--- config.mk ---
export PLATFORM = asap7
export DESIGN_NAME = mem_port_arbiter
export DESIGN_NICKNAME = d
export VERILOG_FILES = /design/src/rtl/mips_pkg.sv /design/src/rtl/mem_port_arbiter.sv
export SDC_FILE = /design/constraint.sdc
export NUM_CORES = 1
export LEC_CHECK = 0
export BUFFER_PORTS_ARGS = -buffer_cell BUFx4_ASAP7_75t_R
export CAP_MARGIN = 40
export CORE_MARGIN = 1.5
export CORE_UTILIZATION = 55
export CORNER = TC
export CTS_BUF_LIST = BUFx16f_ASAP7_75t_R
export DETAILED_ROUTE_END_ITERATION = 16
export GPL_ROUTABILITY_DRIVEN = 0
export HOLD_SLACK_MARGIN = 10.0
export PLACE_DENSITY = 0.95
export SYNTH_ARGS = -nofsm -noshare
export SYNTH_HDL_FRONTEND = slang
export SYNTH_SLANG_ARGS = --single-unit
--- constraint.sdc ---
# times in ps, capacitances in fF
create_clock -name clk -period 960 [get_ports clk]
set_clock_uncertainty 20 [all_clocks]
set_input_delay 144 -clock clk [delete_from_list [all_inputs] [get_ports clk]]
set_output_delay 144 -clock clk [all_outputs]
set_load 1 [all_outputs]
--- src/rtl/mips_pkg.sv ---
// Shared definitions for the pipeline memory-port arbiter: default widths,
// opcode constants and arbiter FSM state encodings.
package mips_pkg;

  localparam int MIPS_ADDR_W = 32;
  localparam int MIPS_DATA_W = 32;

  localparam logic [5:0] OP_LW = 6'b100011;
  localparam logic [5:0] OP_SW = 6'b101011;

  // Arbiter FSM states
  localparam logic [1:0] ST_IDLE     = 2'd0;
  localparam logic [1:0] ST_GRANT_IF = 2'd1;
  localparam logic [1:0] ST_GRANT_DM = 2'd2;
  localparam logic [1:0] ST_DONE     = 2'd3;

  // True when the state is one of the two grant states (an access is on the bus)
  function automatic logic is_grant_state(input logic [1:0] st);
    return (st == ST_GRANT_IF) || (st == ST_GRANT_DM);
  endfunction

endpackage

--- src/rtl/mem_port_arbiter.sv ---
// Arbitrates one single-port memory between instruction fetch and the MEM
// stage. Each access is a registered req/ack handshake; the winner gets its
// read data with a one-cycle valid pulse, and stalls are raised while a
// stage's request is outstanding. A wait counter aborts accesses the memory
// never acknowledges; a starvation counter lets fetch through after a run of
// data grants.
module mem_port_arbiter
  import mips_pkg::*;
#(
  parameter int ADDR_W     = MIPS_ADDR_W,
  parameter int DATA_W     = MIPS_DATA_W,
  parameter int STARVE_MAX = 4,
  parameter int TIMEOUT    = 255
) (
  input  logic              clk,
  input  logic              rst_n,
  input  logic              if_req,
  input  logic [ADDR_W-1:0] if_addr,
  output logic [DATA_W-1:0] if_rdata,
  output logic              if_valid,
  input  logic              dm_req,
  input  logic              dm_we,
  input  logic [ADDR_W-1:0] dm_addr,
  input  logic [DATA_W-1:0] dm_wdata,
  output logic [DATA_W-1:0] dm_rdata,
  output logic              dm_valid,
  output logic              stall_if,
  output logic              stall_mem,
  output logic              mem_req,
  output logic              mem_we,
  output logic [ADDR_W-1:0] mem_addr,
  output logic [DATA_W-1:0] mem_wdata,
  input  logic              mem_ack,
  input  logic [DATA_W-1:0] mem_rdata,
  output logic              err_timeout
);

  localparam int SC_W = $clog2(STARVE_MAX + 1);
  localparam logic [SC_W-1:0] STARVE_LIM = SC_W'(STARVE_MAX);
  localparam logic [7:0]      WAIT_LIM   = 8'(TIMEOUT);

  logic [1:0]      state_r;
  logic [1:0]      state_next_s;
  logic [SC_W-1:0] starve_cnt_r;
  logic [7:0]      wait_cnt_r;

  logic starve_hit_s;
  logic grant_if_s;
  logic grant_dm_s;
  logic in_grant_s;
  logic ack_s;
  logic timeout_s;
  logic finish_s;

  // Arbitration decision and end-of-access detection
  always_comb begin
    grant_if_s   = 1'b0;
    grant_dm_s   = 1'b0;
    starve_hit_s = (starve_cnt_r == STARVE_LIM) && if_req;
    in_grant_s   = is_grant_state(state_r);
    if (state_r == ST_IDLE) begin
      if (dm_req && !starve_hit_s) begin
        grant_dm_s = 1'b1;
      end else if (if_req) begin
        grant_if_s = 1'b1;
      end else begin
        grant_dm_s = 1'b0;
        grant_if_s = 1'b0;
      end
    end else begin
      grant_dm_s = 1'b0;
      grant_if_s = 1'b0;
    end
    // An ack only counts while an access is actually on the bus
    ack_s     = in_grant_s && mem_ack;
    timeout_s = in_grant_s && !mem_ack && (wait_cnt_r == WAIT_LIM);
    finish_s  = ack_s || timeout_s;
  end

  // Next-state logic for the access sequencer
  always_comb begin
    state_next_s = state_r;
    case (state_r)
      ST_IDLE: begin
        if (grant_dm_s) begin
          state_next_s = ST_GRANT_DM;
        end else if (grant_if_s) begin
          state_next_s = ST_GRANT_IF;
        end else begin
          state_next_s = ST_IDLE;
        end
      end
      ST_GRANT_IF, ST_GRANT_DM: begin
        if (finish_s) begin
          state_next_s = ST_DONE;
        end else begin
          state_next_s = state_r;
        end
      end
      ST_DONE: state_next_s = ST_IDLE;
      default: state_next_s = ST_IDLE;
    endcase
  end

  // State register and memory-side request/address/data registers
  always_ff @(posedge clk or negedge rst_n) begin
    if (!rst_n) begin
      state_r   <= ST_IDLE;
      mem_req   <= 1'b0;
      mem_we    <= 1'b0;
      mem_addr  <= '0;
      mem_wdata <= '0;
    end else begin
      state_r <= state_next_s;
      if (grant_dm_s) begin
        mem_req   <= 1'b1;
        mem_we    <= dm_we;
        mem_addr  <= dm_addr;
        mem_wdata <= dm_wdata;
      end else if (grant_if_s) begin
        mem_req  <= 1'b1;
        mem_we   <= 1'b0;
        mem_addr <= if_addr;
      end else if (finish_s) begin
        mem_req <= 1'b0;
        mem_we  <= 1'b0;
      end
    end
  end

  // Per-requester read data and one-cycle retire pulses
  always_ff @(posedge clk or negedge rst_n) begin
    if (!rst_n) begin
      if_valid <= 1'b0;
      dm_valid <= 1'b0;
      if_rdata <= '0;
      dm_rdata <= '0;
    end else begin
      if_valid <= finish_s && (state_r == ST_GRANT_IF);
      dm_valid <= finish_s && (state_r == ST_GRANT_DM);
      if (state_r == ST_GRANT_IF) begin
        if (ack_s) begin
          if_rdata <= mem_rdata;
        end else if (timeout_s) begin
          if_rdata <= '0;
        end
      end else if (state_r == ST_GRANT_DM) begin
        // Stores leave the last load result in place
        if (ack_s && !mem_we) begin
          dm_rdata <= mem_rdata;
        end else if (timeout_s) begin
          dm_rdata <= '0;
        end
      end
    end
  end

  // Wait counter: cycles spent in a grant state, cleared outside them
  always_ff @(posedge clk or negedge rst_n) begin
    if (!rst_n) begin
      wait_cnt_r <= 8'd0;
    end else if (in_grant_s && !finish_s) begin
      wait_cnt_r <= wait_cnt_r + 8'd1;
    end else begin
      wait_cnt_r <= 8'd0;
    end
  end

  // Starvation counter: data grants taken while fetch was waiting
  always_ff @(posedge clk or negedge rst_n) begin
    if (!rst_n) begin
      starve_cnt_r <= '0;
    end else if (grant_if_s) begin
      starve_cnt_r <= '0;
    end else if (grant_dm_s && if_req && (starve_cnt_r != STARVE_LIM)) begin
      starve_cnt_r <= starve_cnt_r + SC_W'(1);
    end
  end

  // Sticky record that some access was abandoned
  always_ff @(posedge clk or negedge rst_n) begin
    if (!rst_n) begin
      err_timeout <= 1'b0;
    end else if (timeout_s) begin
      err_timeout <= 1'b1;
    end
  end

  assign stall_if  = if_req & ~if_valid;
  assign stall_mem = dm_req & ~dm_valid;

endmodule
--- asap7_excerpts/config.mk ---
# From asap7/config.mk (excerpt)
# The design's config.mk overrides what is set with ?=.
export DONT_USE_CELLS          = *x1p*_ASAP7* *xp*_ASAP7*
export DONT_USE_CELLS          += SDF* ICG*
export IO_PLACER_H             ?= M4
export IO_PLACER_V             ?= M5
export MIN_ROUTING_LAYER       ?= M2
export MIN_CLK_ROUTING_LAYER   ?= M4
export MAX_ROUTING_LAYER       ?= M7
--- asap7_excerpts/tech.lef ---
# From asap7/lef/asap7_tech_1x_201209.lef (excerpt)
LAYER M1
  TYPE ROUTING ;
  DIRECTION VERTICAL ;
  PITCH 0.036 ;
  WIDTH 0.018 ;
END M1
LAYER M2
  TYPE ROUTING ;
  DIRECTION HORIZONTAL ;
  WIDTH 0.018 ;
  PITCH 0.045 0.036 ;
END M2
LAYER M3
  TYPE ROUTING ;
  DIRECTION VERTICAL ;
  PITCH 0.036 ;
  WIDTH 0.018 ;
END M3
LAYER M4
  TYPE ROUTING ;
  DIRECTION HORIZONTAL ;
  PITCH 0.048 ;
  WIDTH 0.024 ;
END M4
LAYER M5
  TYPE ROUTING ;
  DIRECTION VERTICAL ;
  PITCH 0.048 ;
  WIDTH 0.024 ;
END M5
LAYER M6
  TYPE ROUTING ;
  DIRECTION HORIZONTAL ;
  PITCH 0.064 ;
  WIDTH 0.032 ;
END M6
LAYER M7
  TYPE ROUTING ;
  DIRECTION VERTICAL ;
  PITCH 0.064 ;
  WIDTH 0.032 ;
  TYPE ROUTING ;
  DIRECTION VERTICAL ;
END M7
# From asap7/lef/asap7sc7p5t_28_R_1x_220121a.lef (excerpt)
SITE asap7sc7p5t
  CLASS CORE ;
  SIZE 0.054 BY 0.270 ;
END asap7sc7p5t
--- asap7_excerpts/setRC.tcl ---
# From asap7/setRC.tcl (excerpt)
# kohm/um and fF/um, for estimates until the routed wires are extracted.
set_layer_rc -layer M2 -resistance 4.62311E-02 -capacitance 1.84542E-01
set_layer_rc -layer M3 -resistance 3.63251E-02 -capacitance 1.53955E-01
set_layer_rc -layer M4 -resistance 2.03083E-02 -capacitance 1.89434E-01
set_layer_rc -layer M5 -resistance 1.93005E-02 -capacitance 1.71593E-01
set_layer_rc -layer M6 -resistance 1.18619E-02 -capacitance 1.76146E-01
set_layer_rc -layer M7 -resistance 1.25311E-02 -capacitance 1.47030E-01
set_wire_rc -signal -resistance 3.23151E-02 -capacitance 1.73323E-01
set_wire_rc -clock -resistance 5.13971E-02 -capacitance 1.44549E-01
--- asap7_excerpts/cells.lib ---
/* Parts of the Liberty data used for synthesis and timing (excerpt, values as in the source). It
   holds, for a selection of cell families, the type with the most total area after synthesis of the
   first run. It also covers part of the worst setup path after layout of the first run. Delay
   tables are given for some arcs of that path, cut to the rows and columns near its slews and
   loads. All files have the units and conditions of the first. Other cells, attributes and tables
   are omitted. */
/* asap7/lib/NLDM/asap7sc7p5t_AO_RVT_TT_nldm_211120.lib.gz */
library (asap7sc7p5t_AO_RVT_TT_nldm_211120) {
  delay_model : table_lookup;
  capacitive_load_unit (1,ff);
  leakage_power_unit : "1pW";
  time_unit : "1ps";
  voltage_unit : "1V";
  nom_temperature : 25;
  nom_voltage : 0.7;
  operating_conditions (PVT_0P7V_25C) {
    process : 1;
    temperature : 25;
    voltage : 0.7;
  }
  lu_table_template (delay_template_7x7_x1) {
    variable_1 : input_net_transition;
    variable_2 : total_output_net_capacitance;
  }
  cell (AO21x1_ASAP7_75t_R) {
    area : 0.08748;
    pin (Y) {
      direction : output;
      function : "(A1 * A2) + (B)";
      timing () {
        related_pin : "A1";
        timing_sense : positive_unate;
        timing_type : combinational;
        cell_rise (delay_template_7x7_x1) {
          index_1 ("20, 40");
          index_2 ("11.52, 23.04");
          values ( \
            "63.5969, 109.003", \
            "67.0603, 112.454" \
          );
        }
      }
    }
    pin (A1) {
      direction : input;
      capacitance : 0.556025;
      rise_capacitance : 0.556025;
      fall_capacitance : 0.547479;
    }
    pin (A2) {
      direction : input;
      capacitance : 0.57002;
      rise_capacitance : 0.57002;
      fall_capacitance : 0.56961;
    }
    pin (B) {
      direction : input;
      capacitance : 0.570737;
      rise_capacitance : 0.56451;
      fall_capacitance : 0.570737;
    }
  }
  cell (AO32x1_ASAP7_75t_R) {
    area : 0.11664;
    leakage_power () {
      value : 118.948;
    }
    pin (Y) {
      direction : output;
      function : "(A1 * A2 * A3) + (B1 * B2)";
    }
    pin (A1) {
      direction : input;
      capacitance : 0.502399;
      rise_capacitance : 0.498511;
      fall_capacitance : 0.502399;
    }
    pin (A2) {
      direction : input;
      capacitance : 0.416872;
      rise_capacitance : 0.416872;
      fall_capacitance : 0.413182;
    }
    pin (A3) {
      direction : input;
      capacitance : 0.465327;
      rise_capacitance : 0.465327;
      fall_capacitance : 0.461051;
    }
    pin (B1) {
      direction : input;
      capacitance : 0.443051;
      rise_capacitance : 0.443051;
      fall_capacitance : 0.443037;
    }
    pin (B2) {
      direction : input;
      capacitance : 0.401133;
      rise_capacitance : 0.401133;
      fall_capacitance : 0.395474;
    }
  }
}
/* asap7/lib/NLDM/asap7sc7p5t_INVBUF_RVT_TT_nldm_220122.lib.gz */
library (asap7sc7p5t_INVBUF_RVT_TT_nldm_211120) {
  lu_table_template (delay_template_7x7_x1) {
    variable_1 : input_net_transition;
    variable_2 : total_output_net_capacitance;
  }
  cell (BUFx4_ASAP7_75t_R) {
    area : 0.10206;
    pin (Y) {
      direction : output;
      function : "A";
      timing () {
        related_pin : "A";
        timing_sense : positive_unate;
        timing_type : combinational;
        cell_fall (delay_template_7x7_x1) {
          index_1 ("5, 10, 20");
          index_2 ("11.52, 23.04, 46.08, 92.16");
          values ( \
            "35.8191, 46.0612, 65.2762, 102.994", \
            "37.4587, 47.7371, 66.9636, 104.715", \
            "41.0524, 51.3385, 70.5737, 108.308" \
          );
        }
      }
    }
    pin (A) {
      direction : input;
      capacitance : 0.538751;
      rise_capacitance : 0.538751;
      fall_capacitance : 0.538594;
    }
  }
  cell (INVx1_ASAP7_75t_R) {
    area : 0.04374;
    leakage_power () {
      value : 51.1588;
    }
    pin (Y) {
      direction : output;
      function : "!A";
      timing () {
        related_pin : "A";
        timing_sense : negative_unate;
        timing_type : combinational;
        cell_rise (delay_template_7x7_x1) {
          index_1 ("80, 160, 320");
          index_2 ("0.72, 1.44, 2.88");
          values ( \
            "21.0838, 28.1233, 38.7407", \
            "28.5652, 38.3047, 53.061", \
            "38.8422, 52.0426, 72.259" \
          );
        }
      }
    }
    pin (A) {
      direction : input;
      capacitance : 0.619928;
      rise_capacitance : 0.619928;
      fall_capacitance : 0.619647;
    }
  }
}
/* asap7/lib/NLDM/asap7sc7p5t_SEQ_RVT_TT_nldm_220123.lib */
library (asap7sc7p5t_SEQ_RVT_TT_nldm_220123) {
  cell (DFFASRHQNx1_ASAP7_75t_R) {
    area : 0.37908;
    leakage_power () {
      value : 288.555;
    }
    pin (QN) {
      direction : output;
      function : "IQN";
    }
    pin (CLK) {
      direction : input;
      capacitance : 0.462899;
      rise_capacitance : 0.462899;
      fall_capacitance : 0.461096;
    }
    pin (D) {
      direction : input;
      capacitance : 0.561679;
      rise_capacitance : 0.561679;
      fall_capacitance : 0.558755;
    }
    pin (RESETN) {
      direction : input;
      capacitance : 0.73979;
      rise_capacitance : 0.73979;
      fall_capacitance : 0.737324;
    }
    pin (SETN) {
      direction : input;
      capacitance : 1.07945;
      rise_capacitance : 1.07724;
      fall_capacitance : 1.07945;
    }
    ff (IQN,IQNN) {
      clear : "!SETN";
      clocked_on : "CLK";
      next_state : "!D";
      preset : "!RESETN";
    }
  }
}
/* asap7/lib/NLDM/asap7sc7p5t_SIMPLE_RVT_TT_nldm_211120.lib.gz */
library (asap7sc7p5t_SIMPLE_RVT_TT_nldm_211120) {
  lu_table_template (delay_template_7x7_x1) {
    variable_1 : input_net_transition;
    variable_2 : total_output_net_capacitance;
  }
  cell (AND2x2_ASAP7_75t_R) {
    area : 0.08748;
    pin (Y) {
      direction : output;
      function : "(A * B)";
      timing () {
        related_pin : "B";
        timing_sense : positive_unate;
        timing_type : combinational;
        cell_fall (delay_template_7x7_x1) {
          index_1 ("20, 40, 80");
          index_2 ("11.52, 23.04");
          values ( \
            "42.4365, 61.305", \
            "49.0644, 67.8802", \
            "58.8166, 77.7734" \
          );
        }
      }
    }
    pin (A) {
      direction : input;
      capacitance : 0.483326;
      rise_capacitance : 0.483326;
      fall_capacitance : 0.470103;
    }
    pin (B) {
      direction : input;
      capacitance : 0.526322;
      rise_capacitance : 0.526025;
      fall_capacitance : 0.526322;
    }
  }
}
## Use of the excerpt's cells after synthesis of the first run

Instances and area:

| cell type | count | area (sq um) |
|---|---|---|
| DFFASRHQNx1 | 146 | 55.346 |
| AO32x1 | 65 | 7.582 |
| INVx1 | 142 | 6.211 |
| AND2x2 | 38 | 3.324 |
| AO21x1 | 33 | 2.887 |
| other types (25) | 160 | 16.811 |
| total | 584 | 92.160 |

## Slew, load and delay along the final worst setup path of the first run

Loads are pin plus wire capacitance. Wire resistance can move a delay away from a plain table lookup.

| launch | value |
|---|---|
| path type | input port to flip-flop |
| input arrival | 144.0 ps |

Arc by arc:

| cell type | pins | edges | wire delay to the input (ps) | slew at the input (ps) | load (fF) | arc delay (ps) | arrival at the output (ps) |
|---|---|---|---|---|---|---|---|
| BUFx4 | A -> Y | fall -> fall | 0.0 | 0.1 | 25.29 | 44.3 | 188.3 |
| AND2x2 | B -> Y | fall -> fall | 2.7 | 54.9 | 20.95 | 64.2 | 255.2 |
| INVx1 | A -> Y | fall -> rise | 3.7 | 84.5 | 0.63 | 20.6 | 279.6 |
| AO21x1 | A1 -> Y | rise -> rise | 0.1 | 23.6 | 19.74 | 92.5 | 372.2 |
| AO32x1 | B1 -> Y | rise -> rise | 8.3 | 190.0 | 0.91 | 54.9 | 435.4 |

| at the end point | value |
|---|---|
| arrival | 435.5 ps |
| data required time | 972.7 ps |
| setup slack | 537.2 ps |

==> impl_table.tex, run 1 <==
\begin{tabular}{lr}
\hline
Metric & Value \\
\hline
\multicolumn{2}{l}{\textbf{Timing}} \\
Accumulated negative setup slack & 0 ps \\
Worst Setup Slack, final & 537 ps \\
Max-slew violations & 0 \\
Setup repair after global routing missed its margin & no \\
Worst slew margin relative to its limit & 31.7\% \\
Slew @ Worst Pin & 218 ps \\
Fin crit period & 423 ps \\
Setup Viol. Count Final & 0 \\
Max Fclk & 2370 MHz \\
Final critical-path share of the clock period & 44.0\% \\
Final Hold Violating Endpoints & 0 \\
\multicolumn{2}{l}{\textbf{Power}} \\
Worst-case vdd ir drop & 2.24 mV \\
Power Dens Cells & 7080 nW/um\^{}2 \\
Static leakage & 0.0940 uW \\
\multicolumn{2}{l}{\textbf{Finish}} \\
Fraction of final layout cells with drive strength greater than 1 & 37.3\% \\
Number of diodes & 0 \\
Number of standard cells in the final layout excluding fillers & 1,087 \\
Relative area change from synthesis to final layout & 44.4\% \\
Combined flip-flop and latch cell area & 55.3 sq um \\
Fill cell total of the finished layout & 696 \\
Share of the core filled with cells & 81.3\% \\
Area taken by multi-input logic gates & 27.5 sq um \\
Final Net Count & 1,114 \\
\multicolumn{2}{l}{\textbf{Worst setup path}} \\
Type of the setup path with the least slack & in2reg \\
R2R Setup Slk & 575 ps \\
Setup crit start & mem\_ack \\
Capturing element of the worst setup path & dm\_rdata[25]\$\_DFFE\_PN0P\_ \\
Startpoint class of the critical path & primary input \\
Data required time of the worst path & 973 ps \\
Worst reg2reg path endpoint & if\_rdata[5]\$\_DFFE\_PN0P\_ \\
Origin of the critical flop-to-flop path & wait\_cnt\_r[0]\$\_DFF\_PN0\_ \\
Max Fanout on Critical Path & 36 \\
Critical path capture point type & flop \\
Depth of the worst register-to-register path & 4 \\
Crit path DAT & 435 ps \\
\multicolumn{2}{l}{\textbf{Clocking}} \\
Buffer depth of the longest clock path & 2 \\
Setup bufs post-CTS & 0 \\
CTS tree & built \\
Hold bufs inserted after CTS & 0 \\
Number of sinks on the clock net & 146 \\
Clock insertion delay at the later pin of the skew report & 59 ps \\
Library cell used as clock root buffer & BUFx16f \\
TritonCTS buffer count & 17 \\
Number of H-tree levels & 4 \\
Number of gates given a new drive strength after cts & 0 \\
Clock transition at the registers of the reported paths & 11 ps \\
\multicolumn{2}{l}{\textbf{Logic synthesis}} \\
Number of distinct library cells after synthesis & 30 \\
Number of warnings reported in the yosys synthesis log & 1 \\
Total of flip-flops plus latches after synthesis & 146 \\
Cell count after synthesis & 584 \\
Post-Syn Area & 92.2 sq um \\
Part of the Yosys area used for sequential elements & 60.1\% \\
Per-instance average area after synthesis & 0.158 sq um \\
\multicolumn{2}{l}{\textbf{Route}} \\
Routed length on M4 & 500 um \\
Total routed wire length on the M2 layer & 724 um \\
Antenna violation net count after detailed routing & 0 \\
Pre-antenna DRT Iters & 4 \\
M3 Wirelength & 1070 um \\
Highest metal layer with signal wires & M5 \\
Number of vias per cell after detailed routing & 6.81 \\
Average wire per cell in the routed design & 2.25 um \\
Number of DRC violations after detailed routing & 0 \\
WL final & 2450 um \\
Total number of vias & 7,399 \\
DR iter-0 viols & 319 \\
\multicolumn{2}{l}{\textbf{Job}} \\
Max-capacitance violation count & 0 \\
\multicolumn{2}{l}{\textbf{Floorplan}} \\
Initial standard-cell utilization of the core & 56.3\% \\
Number of rows in the core area & 47 \\
\# IOs & 269 \\
Area of the core & 164 sq um \\
Die outline area & 254 sq um \\
Width of the die & 15.9 um \\
Die span in y & 15.9 um \\
\multicolumn{2}{l}{\textbf{Global route}} \\
Number of global-route vias before repair & 6,752 \\
Overall overflow remaining after global route & 0 \\
Largest net degree at the start of global routing & 67 \\
Global-route wire length before repair & 3620 um \\
Total routing resource utilization after global routing & 11.4\% \\
\multicolumn{2}{l}{\textbf{Place}} \\
Post-Place Cells & 1,055 \\
DP HPWL & 1830 um \\
IO buf count & 268 \\
Worst setup timing slack at the placement stage & 486 ps \\
\multicolumn{2}{l}{\textbf{Outcome}} \\
Status & completed \\
\multicolumn{2}{l}{\textbf{Hold path}} \\
Hold Path Class & reg2reg \\
\hline
\end{tabular}
-- critical path, stage by stage --
cell,delay [ps]
BUFx4,44
AND2x2,64
INVx1,21
AO21x1,93
AO32x1,55
-- routing by layer --
layer,vias to the layer above,track usage (%)
M7,-,0
M6,0,0
M5,0,4.17
M4,150,7.61
M3,816,20.8
M2,3844,24.4
M1,2589,-
-- stage by stage --
| step | hold slack, ps | area (sq um) | power (uW) |
|---|---|---|---|
| finish | 36.4 | 133 | 942 |
| global route | 39.2 | 133 | 973 |
| CTS | 35.5 | 133 | 945 |
| detailed placement | 35.4 | 127 | 735 |
| global placement | 35.3 | 126 | 726 |
| floorplan | 33.9 | 98.5 | 559 |
-- final cells by class --
type                       instances  area share, %
clock buffer                      17           4.10
inverter                         142           4.67
tap                               94           2.06
clock inverter                    15          0.865
multi-input combinational        255           20.7
tie                              146           4.80
timing repair buffer             272           21.2
sequential                       146           41.6
-- worst min path at each step --
| stage | depth (start not counted) | slack (ps) | to | startpoint |
|---|---|---|---|---|
| detailed placement | 1 | 35 | err_timeout$_DFFE_PN0P_ | err_timeout$_DFFE_PN0P_ |
| global route | 1 | 39 | err_timeout$_DFFE_PN0P_ | err_timeout$_DFFE_PN0P_ |
| CTS | 1 | 36 | err_timeout$_DFFE_PN0P_ | err_timeout$_DFFE_PN0P_ |
| floorplan | 1 | 34 | err_timeout$_DFFE_PN0P_ | err_timeout$_DFFE_PN0P_ |
| global placement | 1 | 35 | err_timeout$_DFFE_PN0P_ | err_timeout$_DFFE_PN0P_ |
| finish | 1 | 36 | err_timeout$_DFFE_PN0P_ | err_timeout$_DFFE_PN0P_ |
-- cells in the mapped netlist --
master         n  area share (%)
DFFASRHQNx1  146              60
INVx1        142             6.7
AO32x1        65             8.2
AND2x2        38             3.6
BUFx2         37             2.9
NOR2x1        36             3.4
AO21x1        33             3.1
AO221x1       32             5.1
NAND2x1        7            0.66
OR2x2          7            0.66
AND2x4         4            0.63
AND3x2         4            0.44
OR3x1          4            0.38
XOR2x2         4            0.70
AND3x1         3            0.28
OAI21x1        3            0.38
AO31x2         2            0.51
BUFx3          2            0.19
OA211x2        2            0.25
OA21x2         2            0.22
OR4x1          2            0.22
AOI21x1        1            0.13
AOI221x1       1            0.22
BUFx6f         1            0.16
NAND3x1        1            0.17
OR2x4          1            0.13
OR5x1          1            0.13
OR5x2          1            0.14
TIEHIx1        1           0.047
XNOR2x2        1            0.17
-- where the power goes --
group | leakage, uW | switching [uW] | internal (uW) | total [uW]
logic | 0.0597 | 177 | 233 | 410
clock network | 0.00995 | 81.7 | 127 | 208
registers | 0.0244 | 38.1 | 286 | 324
-- sequential cells by signal, indices dropped and copies added (netlist names) --
register      flops
mem_wdata        32
starve_cnt_r      3
mem_req           1
if_valid          1
state_r           2
dm_valid          1
mem_addr         32
if_rdata         32
dm_rdata         32
wait_cnt_r        8
err_timeout       1
mem_we            1
-- layout by cell type (no fill, tap or decap), types with 7 or more instances in the layout --
master / Yosys / routed
AO221x1: 32 / 32
OR2x2: 7 / 7
BUFx4: 0 / 268
TIEHIx1: 1 / 146
AND2x2: 38 / 38
AO21x1: 33 / 33
NAND2x1: 7 / 7
AO32x1: 65 / 65
INVx1: 142 / 142
BUFx16f: 0 / 18
DFFASRHQNx1: 146 / 146
NOR2x1: 36 / 36
-- logic make-up after synthesis --
group                     count (synthesis)  synth area share, %
AOI/OAI and AO/OA                       141                 18.1
and+or+nand+nor                         109                 10.9
buffers and inverters                   182                 10.0
DFF                                     146                 60.1
xor gates and xnor gates                  5                0.870
other                                     1               0.0475
Power figures use the tool's default switching activity.
==> inputs of run 2 (changes only) <==
--- a/config.mk
+++ b/config.mk
@@ -5,16 +5,17 @@
 export SDC_FILE = /design/constraint.sdc
 export NUM_CORES = 1
 export LEC_CHECK = 0
+export ABC_AREA = 1
 export BUFFER_PORTS_ARGS = -buffer_cell BUFx4_ASAP7_75t_R
 export CAP_MARGIN = 40
 export CORE_MARGIN = 1.5
-export CORE_UTILIZATION = 55
+export CORE_UTILIZATION = 47
 export CORNER = TC
 export CTS_BUF_LIST = BUFx16f_ASAP7_75t_R
 export DETAILED_ROUTE_END_ITERATION = 16
 export GPL_ROUTABILITY_DRIVEN = 0
 export HOLD_SLACK_MARGIN = 10.0
-export PLACE_DENSITY = 0.95
+export PLACE_DENSITY = 0.9
 export SYNTH_ARGS = -nofsm -noshare
 export SYNTH_HDL_FRONTEND = slang
 export SYNTH_SLANG_ARGS = --single-unit
==> constraint.sdc (replaced) <==
# times in ps, capacitances in fF
create_clock -name clk -period 360 [get_ports clk]
set_clock_uncertainty 20 [all_clocks]
set_input_delay 54 -clock clk [delete_from_list [all_inputs] [get_ports clk]]
set_output_delay 54 -clock clk [all_outputs]
set_load 1 [all_outputs]
==> run 2 against run 1 <==
  * Wire length up 12%
  * Register-to-register slack worse by 570 ps
  * Combinational power rose to 3.2 times the previous value
  * Synthesized area up 16%
  * Largest power group unchanged
  * Core utilization down 11 points
==> impl_table.tex, run 2 <==
\begin{tabular}{lr}
\hline
Metric & Value \\
\hline
\multicolumn{2}{l}{\textbf{Hold path}} \\
Hold Path Class & in2reg \\
Hold Path Sink & mem\_addr[13]\$\_DFFE\_PN0P\_ \\
Hold path startpoint & dm\_addr[13] \\
Hold Path Depth & 3 \\
\multicolumn{2}{l}{\textbf{Finish}} \\
Fraction of final layout cells with drive strength greater than 1 & 34.9\% \\
Final Instance Area & 157 sq um \\
Relative area change from synthesis to final layout & 46.6\% \\
Final Net Count & 1,360 \\
Area taken by multi-input logic gates & 41.7 sq um \\
Combined flip-flop and latch cell area & 55.3 sq um \\
Fill cell total of the finished layout & 1,002 \\
Leading cell type in the layout, fill and taps excluded & BUFx4 \\
Number of diodes & 0 \\
Most frequent cells in the layout & BUFx4, INVx1, DFFASRHQNx1, TIEHIx1, NAND2x1 \\
\multicolumn{2}{l}{\textbf{Global route}} \\
Overall overflow remaining after global route & 0 \\
Largest net degree at the start of global routing & 51 \\
Number of global-route vias before repair & 8,047 \\
Global-route wire length before repair & 4230 um \\
Total routing resource utilization after global routing & 10.2\% \\
\multicolumn{2}{l}{\textbf{Power}} \\
Combinational fraction of design power & 46.4\% \\
Final Power & 2810 uW \\
Sequential group share of total power & 33.0\% \\
Static leakage & 0.115 uW \\
Switching Fraction & 35.8\% \\
Power Dens Cells & 18,000 nW/um\^{}2 \\
Cell internal pwr & 1810 uW \\
Clock power share & 20.6\% \\
Switching power & 1010 uW \\
Worst-case vdd ir drop & 6.70 mV \\
\multicolumn{2}{l}{\textbf{Worst setup path}} \\
R2R Setup Slk & 8 ps \\
Maximum cell stage delay along the critical path & 81 ps \\
Data required time of the worst path & 389 ps \\
Type of the setup path with the least slack & reg2reg \\
Critical path capture point type & flop \\
Depth of the worst register-to-register path & 5 \\
Startpoint class of the critical path & flop \\
Max Fanout on Critical Path & 50 \\
Critical-path cell list & AND2x2 > BUFx6f > NAND3x1 > NAND3x1 > BUFx2 \\
Origin of the critical flop-to-flop path & state\_r[0]\$\_DFFE\_PN0P\_ \\
Worst reg2reg path endpoint & mem\_addr[29]\$\_DFFE\_PN0P\_ \\
Crit path top cell by count & NAND3x1 \\
Crit path DAT & 381 ps \\
Max stage delay cell, worst path & DFFASRHQNx1 \\
\multicolumn{2}{l}{\textbf{Floorplan}} \\
Area of the core & 223 sq um \\
Die span in y & 18.1 um \\
\# IOs & 269 \\
Width of the die & 18.1 um \\
Die outline area & 327 sq um \\
Initial standard-cell utilization of the core & 47.9\% \\
Number of rows in the core area & 55 \\
\multicolumn{2}{l}{\textbf{Logic synthesis}} \\
Number of warnings reported in the yosys synthesis log & 1 \\
Per-instance average area after synthesis & 0.149 sq um \\
Commonest register cell after synthesis & DFFASRHQNx1 \\
Cell count after synthesis & 717 \\
Number of distinct library cells after synthesis & 22 \\
Synth async-reset ratio & 100\% \\
Part of the Yosys area used for sequential elements & 51.8\% \\
Top cell types by occurrence after synthesis & DFFASRHQNx1, INVx1, NAND2x1, NAND3x1, OAI21x1 \\
Yosys top cell by area & DFFASRHQNx1 \\
Synth area leaders & DFFASRHQNx1, NAND2x1, NAND3x1 \\
Synthesized-area fraction occupied by ao, oa, aoi and oai cells & 10.9\% \\
Total of flip-flops plus latches after synthesis & 146 \\
Main combinational cell family by area after synthesis & simple AND/OR/NAND/NOR gates \\
Area fraction in and, or, nand and nor cells after synthesis & 26.6\% \\
Share of Yosys cell area claimed by the top area cell type & 51.8\% \\
Area share of xor/xnor cells in the synthesized design & 1.50\% \\
Post-synthesis adder-cell area fraction & 0\% \\
Post-Syn Area & 107 sq um \\
Leading cell type by number of instances after synthesis & DFFASRHQNx1 \\
\multicolumn{2}{l}{\textbf{Route}} \\
WL final & 2740 um \\
Total number of vias & 8,245 \\
Number of vias per cell after detailed routing & 6.11 \\
Antenna violation net count after detailed routing & 0 \\
Average wire per cell in the routed design & 2.03 um \\
M3 Wirelength & 1280 um \\
Routed length on M4 & 449 um \\
Pre-antenna DRT Iters & 4 \\
DR iter-0 viols & 98 \\
Number of DRC violations after detailed routing & 0 \\
Total routed wire length on the M2 layer & 876 um \\
\multicolumn{2}{l}{\textbf{Place}} \\
Post-DP Area & 142 sq um \\
DP HPWL & 1980 um \\
IO buf count & 268 \\
\multicolumn{2}{l}{\textbf{Job}} \\
Max-capacitance violation count & 0 \\
\multicolumn{2}{l}{\textbf{Outcome}} \\
Status & completed \\
\multicolumn{2}{l}{\textbf{Timing}} \\
Max Fclk & 2840 MHz \\
Final Hold Violating Endpoints & 0 \\
Setup repair after global routing missed its margin & no \\
Slew @ Worst Pin & 179 ps \\
Final critical-path share of the clock period & 97.7\% \\
Fin crit period & 352 ps \\
Accumulated negative setup slack & 0 ps \\
Max-slew violations & 0 \\
Setup Viol. Count Final & 0 \\
Final Hold Slack & 13.8 ps \\
Worst slew margin relative to its limit & 44.1\% \\
\multicolumn{2}{l}{\textbf{Clocking}} \\
Setup bufs post-CTS & 0 \\
Buffer depth of the longest clock path & 2 \\
Clock insertion delay at the later pin of the skew report & 59 ps \\
Library cell used as clock root buffer & BUFx16f \\
CTS tree & built \\
Clock transition at the registers of the reported paths & 12 ps \\
Number of H-tree levels & 4 \\
Number of sinks on the clock net & 146 \\
TritonCTS buffer count & 17 \\
\hline
\end{tabular}
run 2: area by class of cell:
class,count,area share (%)
Inverter,145,4.05
Tap cell,110,2.05
Sequential cell,146,35.3
Multi-Input combinational cell,388,26.6
Clock inverter,15,1.01
Tie cell,146,4.08
Timing Repair Buffer,382,23.3
Clock buffer,17,3.48
run 2: critical path: cells and delay by family, from the launching register on:
family | cells | cell delay, ps
AND/OR/NAND/NOR | 3 | 128
flip-flops | 1 | 81
buffers and inverters | 2 | 62
run 2: worst max path at each step:
| stage | from | end | slack [ps] | depth (start not counted) |
|---|---|---|---|---|
| finish | state_r[0]$_DFFE_PN0P_ | mem_addr[29]$_DFFE_PN0P_ | 8 | 5 |
| global route | state_r[0]$_DFFE_PN0P_ | mem_addr[23]$_DFFE_PN0P_ | 13 | 7 |
| floorplan | state_r[0]$_DFFE_PN0P_ | if_rdata[10]$_DFFE_PN0P_ | 69 | 7 |
| global placement | state_r[0]$_DFFE_PN0P_ | mem_addr[27]$_DFFE_PN0P_ | 51 | 6 |
| CTS | state_r[0]$_DFFE_PN0P_ | mem_addr[25]$_DFFE_PN0P_ | 29 | 7 |
| detailed placement | state_r[0]$_DFFE_PN0P_ | mem_addr[31]$_DFFE_PN0P_ | 45 | 6 |
run 2: layer usage:
metal  share of wire [%]  vias up  track usage, %
M1                     -     3066               -
M2                    32     4413            20.9
M3                    47      634            19.7
M4                    16      132            6.58
M5                   4.7        0            3.19
M6                     0        0               0
M7                     0        -               0
run 2: timing repair:
action | in CTS | in global routing
gates resized for setup | 0 | 0
hold endpoints to repair | 136 | 0
hold buffers | 97 | 0
run 2: power groups by stage:
stage               logic [uW]  registers (uW)  clock network, uW
floorplan                  740             912                  0
global placement          1210             929                  0
detailed placement        1230             936                  0
CTS                       1310             928                582
global route              1370             940                598
finish                    1310             929                581
run 2: per-stage QoR:
step                cells  util, %  worst slack (ps)
global placement     1220     63.9              51.3
floorplan             862        -              68.6
detailed placement   1220     63.9              45.0
global route         1349     70.2              12.7
CTS                  1349     70.2              28.6
finish               1349     70.2              8.26
run 2: kinds of logic (layout without fill, tap and decap cells):
group,after synthesis,count (layout)
compound gates,109,109
xor+xnor,10,10
buf+inv,182,559
flops,146,146
other cells,1,146
simple gates,269,269
==> inputs of run 3 (changes only) <==
--- a/config.mk
+++ b/config.mk
@@ -5,11 +5,10 @@
 export SDC_FILE = /design/constraint.sdc
 export NUM_CORES = 1
 export LEC_CHECK = 0
-export ABC_AREA = 1
 export BUFFER_PORTS_ARGS = -buffer_cell BUFx4_ASAP7_75t_R
 export CAP_MARGIN = 40
 export CORE_MARGIN = 1.5
-export CORE_UTILIZATION = 47
+export CORE_UTILIZATION = 46
 export CORNER = TC
 export CTS_BUF_LIST = BUFx16f_ASAP7_75t_R
 export DETAILED_ROUTE_END_ITERATION = 16
==> run 3 against run 2 <==
  * Core utilization increased by 3.8 points
  * Register-to-register slack improved by 27 ps
  * Power decreased by 6.5%
  * Clock power decreased by 0.7%
  * Final cell count decreased by 8.7%
  * Largest power group unchanged
  * Die area decreased by 9.9%
  * Non-clock buffer count increased by 27
  * Critical path depth unchanged
  * Largest cell class unchanged
  * Wire length increased by 2.1%
  * Worst setup slack improved by 27 ps
==> impl_table.tex, run 3 (synthesis gave the netlist of run 1 again) <==
\begin{tabular}{lr}
\hline
Metric & Value \\
\hline
\multicolumn{2}{l}{\textbf{Route}} \\
Routed length on M4 & 507 um \\
Average wire per cell in the routed design & 2.27 um \\
Pre-antenna DRT Iters & 6 \\
DR iter-0 viols & 248 \\
WL final & 2800 um \\
Antenna violation net count after detailed routing & 0 \\
Total routed wire length on the M2 layer & 855 um \\
Number of vias per cell after detailed routing & 6.64 \\
Number of DRC violations after detailed routing & 0 \\
Total number of vias & 8,179 \\
M3 Wirelength & 1320 um \\
\multicolumn{2}{l}{\textbf{Power}} \\
Power Dens Cells & 18,300 nW/um\^{}2 \\
Final Power & 2630 uW \\
Static leakage & 0.104 uW \\
Worst-case vdd ir drop & 6.64 mV \\
\multicolumn{2}{l}{\textbf{Floorplan}} \\
\# IOs & 269 \\
Initial standard-cell utilization of the core & 47.5\% \\
Die span in y & 17.2 um \\
Number of rows in the core area & 51 \\
Die outline area & 294 sq um \\
Area of the core & 194 sq um \\
Width of the die & 17.2 um \\
\multicolumn{2}{l}{\textbf{Timing}} \\
Worst slew margin relative to its limit & 58.9\% \\
Fin crit period & 325 ps \\
Final Hold Violating Endpoints & 0 \\
Max Fclk & 3080 MHz \\
Max-slew violations & 0 \\
Accumulated negative setup slack & 0 ps \\
Final critical-path share of the clock period & 90.1\% \\
Setup Viol. Count Final & 0 \\
Setup repair after global routing missed its margin & no \\
Worst Setup Slack, final & 35.5 ps \\
Slew @ Worst Pin & 132 ps \\
\multicolumn{2}{l}{\textbf{Clocking}} \\
Clock insertion delay at the later pin of the skew report & 59 ps \\
Buffer depth of the longest clock path & 2 \\
Library cell used as clock root buffer & BUFx16f \\
TritonCTS buffer count & 17 \\
Number of sinks on the clock net & 146 \\
Clock transition at the registers of the reported paths & 12 ps \\
Setup bufs post-CTS & 0 \\
Number of gates given a new drive strength after cts & 0 \\
CTS tree & built \\
Number of H-tree levels & 4 \\
\multicolumn{2}{l}{\textbf{Finish}} \\
Final Net Count & 1,251 \\
Fill cell total of the finished layout & 805 \\
Number of diodes & 0 \\
Final Instance Area & 144 sq um \\
Most frequent cells in the layout & BUFx4, DFFASRHQNx1, TIEHIx1 \\
Combined flip-flop and latch cell area & 55.3 sq um \\
Leading cell type in the layout, fill and taps excluded & BUFx4 \\
Fraction of final layout cells with drive strength greater than 1 & 44.9\% \\
Area taken by multi-input logic gates & 27.5 sq um \\
Number of standard cells in the final layout excluding fillers & 1,232 \\
Relative area change from synthesis to final layout & 55.8\% \\
\multicolumn{2}{l}{\textbf{Place}} \\
Worst setup timing slack at the placement stage & 49.5 ps \\
IO buf count & 268 \\
Post-DP Area & 127 sq um \\
DP HPWL & 1890 um \\
Post-Place Cells & 1,073 \\
\multicolumn{2}{l}{\textbf{Global route}} \\
Number of global-route vias before repair & 7,530 \\
Total routing resource utilization after global routing & 11.2\% \\
Global-route wire length before repair & 4210 um \\
Largest net degree at the start of global routing & 66 \\
Overall overflow remaining after global route & 0 \\
\multicolumn{2}{l}{\textbf{Worst setup path}} \\
Critical path capture point type & flop \\
Max stage delay cell, worst path & AND2x2 \\
Type of the setup path with the least slack & reg2reg \\
Origin of the critical flop-to-flop path & state\_r[1]\$\_DFFE\_PN0P\_ \\
Critical-path cell list & BUFx3 > AND3x1 > AND2x2 > AO221x1 > BUFx2 \\
Worst reg2reg path endpoint & mem\_addr[9]\$\_DFFE\_PN0P\_ \\
Startpoint class of the critical path & flop \\
Max Fanout on Critical Path & 34 \\
Maximum cell stage delay along the critical path & 71 ps \\
Data required time of the worst path & 378 ps \\
Depth of the worst register-to-register path & 5 \\
R2R Setup Slk & 35 ps \\
Crit path DAT & 343 ps \\
\multicolumn{2}{l}{\textbf{Outcome}} \\
Status & completed \\
\multicolumn{2}{l}{\textbf{Hold path}} \\
Hold Path Sink & mem\_addr[3]\$\_DFFE\_PN0P\_ \\
Hold path startpoint & dm\_addr[3] \\
Hold Path Class & in2reg \\
Hold Path Depth & 2 \\
\multicolumn{2}{l}{\textbf{Job}} \\
Max-capacitance violation count & 0 \\
\hline
\end{tabular}
-- run 3: changes by cell type in the layout (fill, tap and decap cells not counted), sizes merged, moves of 32 or more --
cell,change
OAI21,-63
AO32,+65
NAND3,-65
NAND2,-131
AO221,+32
AND2,+35
-- run 3: final cells by class --
type	instances	share of cell area [%]
sequential	146	38.5
timing repair buffer	409	26.5
multi-input combinational	255	19.2
tie	146	4.45
inverter	142	4.32
clock buffer	17	3.80
tap	102	2.07
clock inverter	15	1.10
-- run 3: repair_timing --
action,4_1_cts,5_1_grt
hold buffers,119,8
endpoints found under the setup margin,0,0
endpoints found under the hold margin,162,8
-- run 3: worst max path at each step --
stage                                        from                        to  cells after the start
after floorplan           wait_cnt_r[0]$_DFF_PN0_   wait_cnt_r[1]$_DFF_PN0_                      6
after global placement    wait_cnt_r[1]$_DFF_PN0_   wait_cnt_r[5]$_DFF_PN0_                      4
after detailed placement  wait_cnt_r[1]$_DFF_PN0_   wait_cnt_r[1]$_DFF_PN0_                      4
after CTS                  state_r[1]$_DFFE_PN0P_  mem_addr[12]$_DFFE_PN0P_                      5
after global routing       state_r[1]$_DFFE_PN0P_  mem_addr[17]$_DFFE_PN0P_                      5
final                      state_r[1]$_DFFE_PN0P_   mem_addr[9]$_DFFE_PN0P_                      5
-- run 3: layer usage --
metal / part of all wire, % / global-route usage (%) / vias to the layer above
M6: 0 / 0 / 0
M7: 0 / 0 / -
M5: 4.0 / 2.99 / 0
M3: 47 / 21.6 / 891
M2: 31 / 23.5 / 4297
M4: 18 / 7.03 / 128
M1: - / - / 2863
-- run 3: per-stage QoR --
| stage | utilization, % | hold slack, ps |
|---|---|---|
| floorplan | - | 12.8 |
| global placement | 65.6 | 35.8 |
| detailed placement | 65.6 | 37.7 |
| CTS | 73.7 | 10.1 |
| global route | 74.0 | 10.4 |
| finish | 74.0 | 13.3 |
-- run 3: report_power, final --
part / internal, uW / switching [uW] / leakage, uW
clock: 344 / 233 / 0.0103
sequential: 762 / 98.0 / 0.0244
combinational: 681 / 514 / 0.0695
total: 1790 / 845 / 0.104
-- run 3: worst max-delay path: cells and delay by family, from the launching register on --
family	cells	cell delay [ps]
AND/OR/NAND/NOR	2	105
flip-flops	1	65
buffers and inverters	2	53
AO/OA/AOI/OAI	1	49
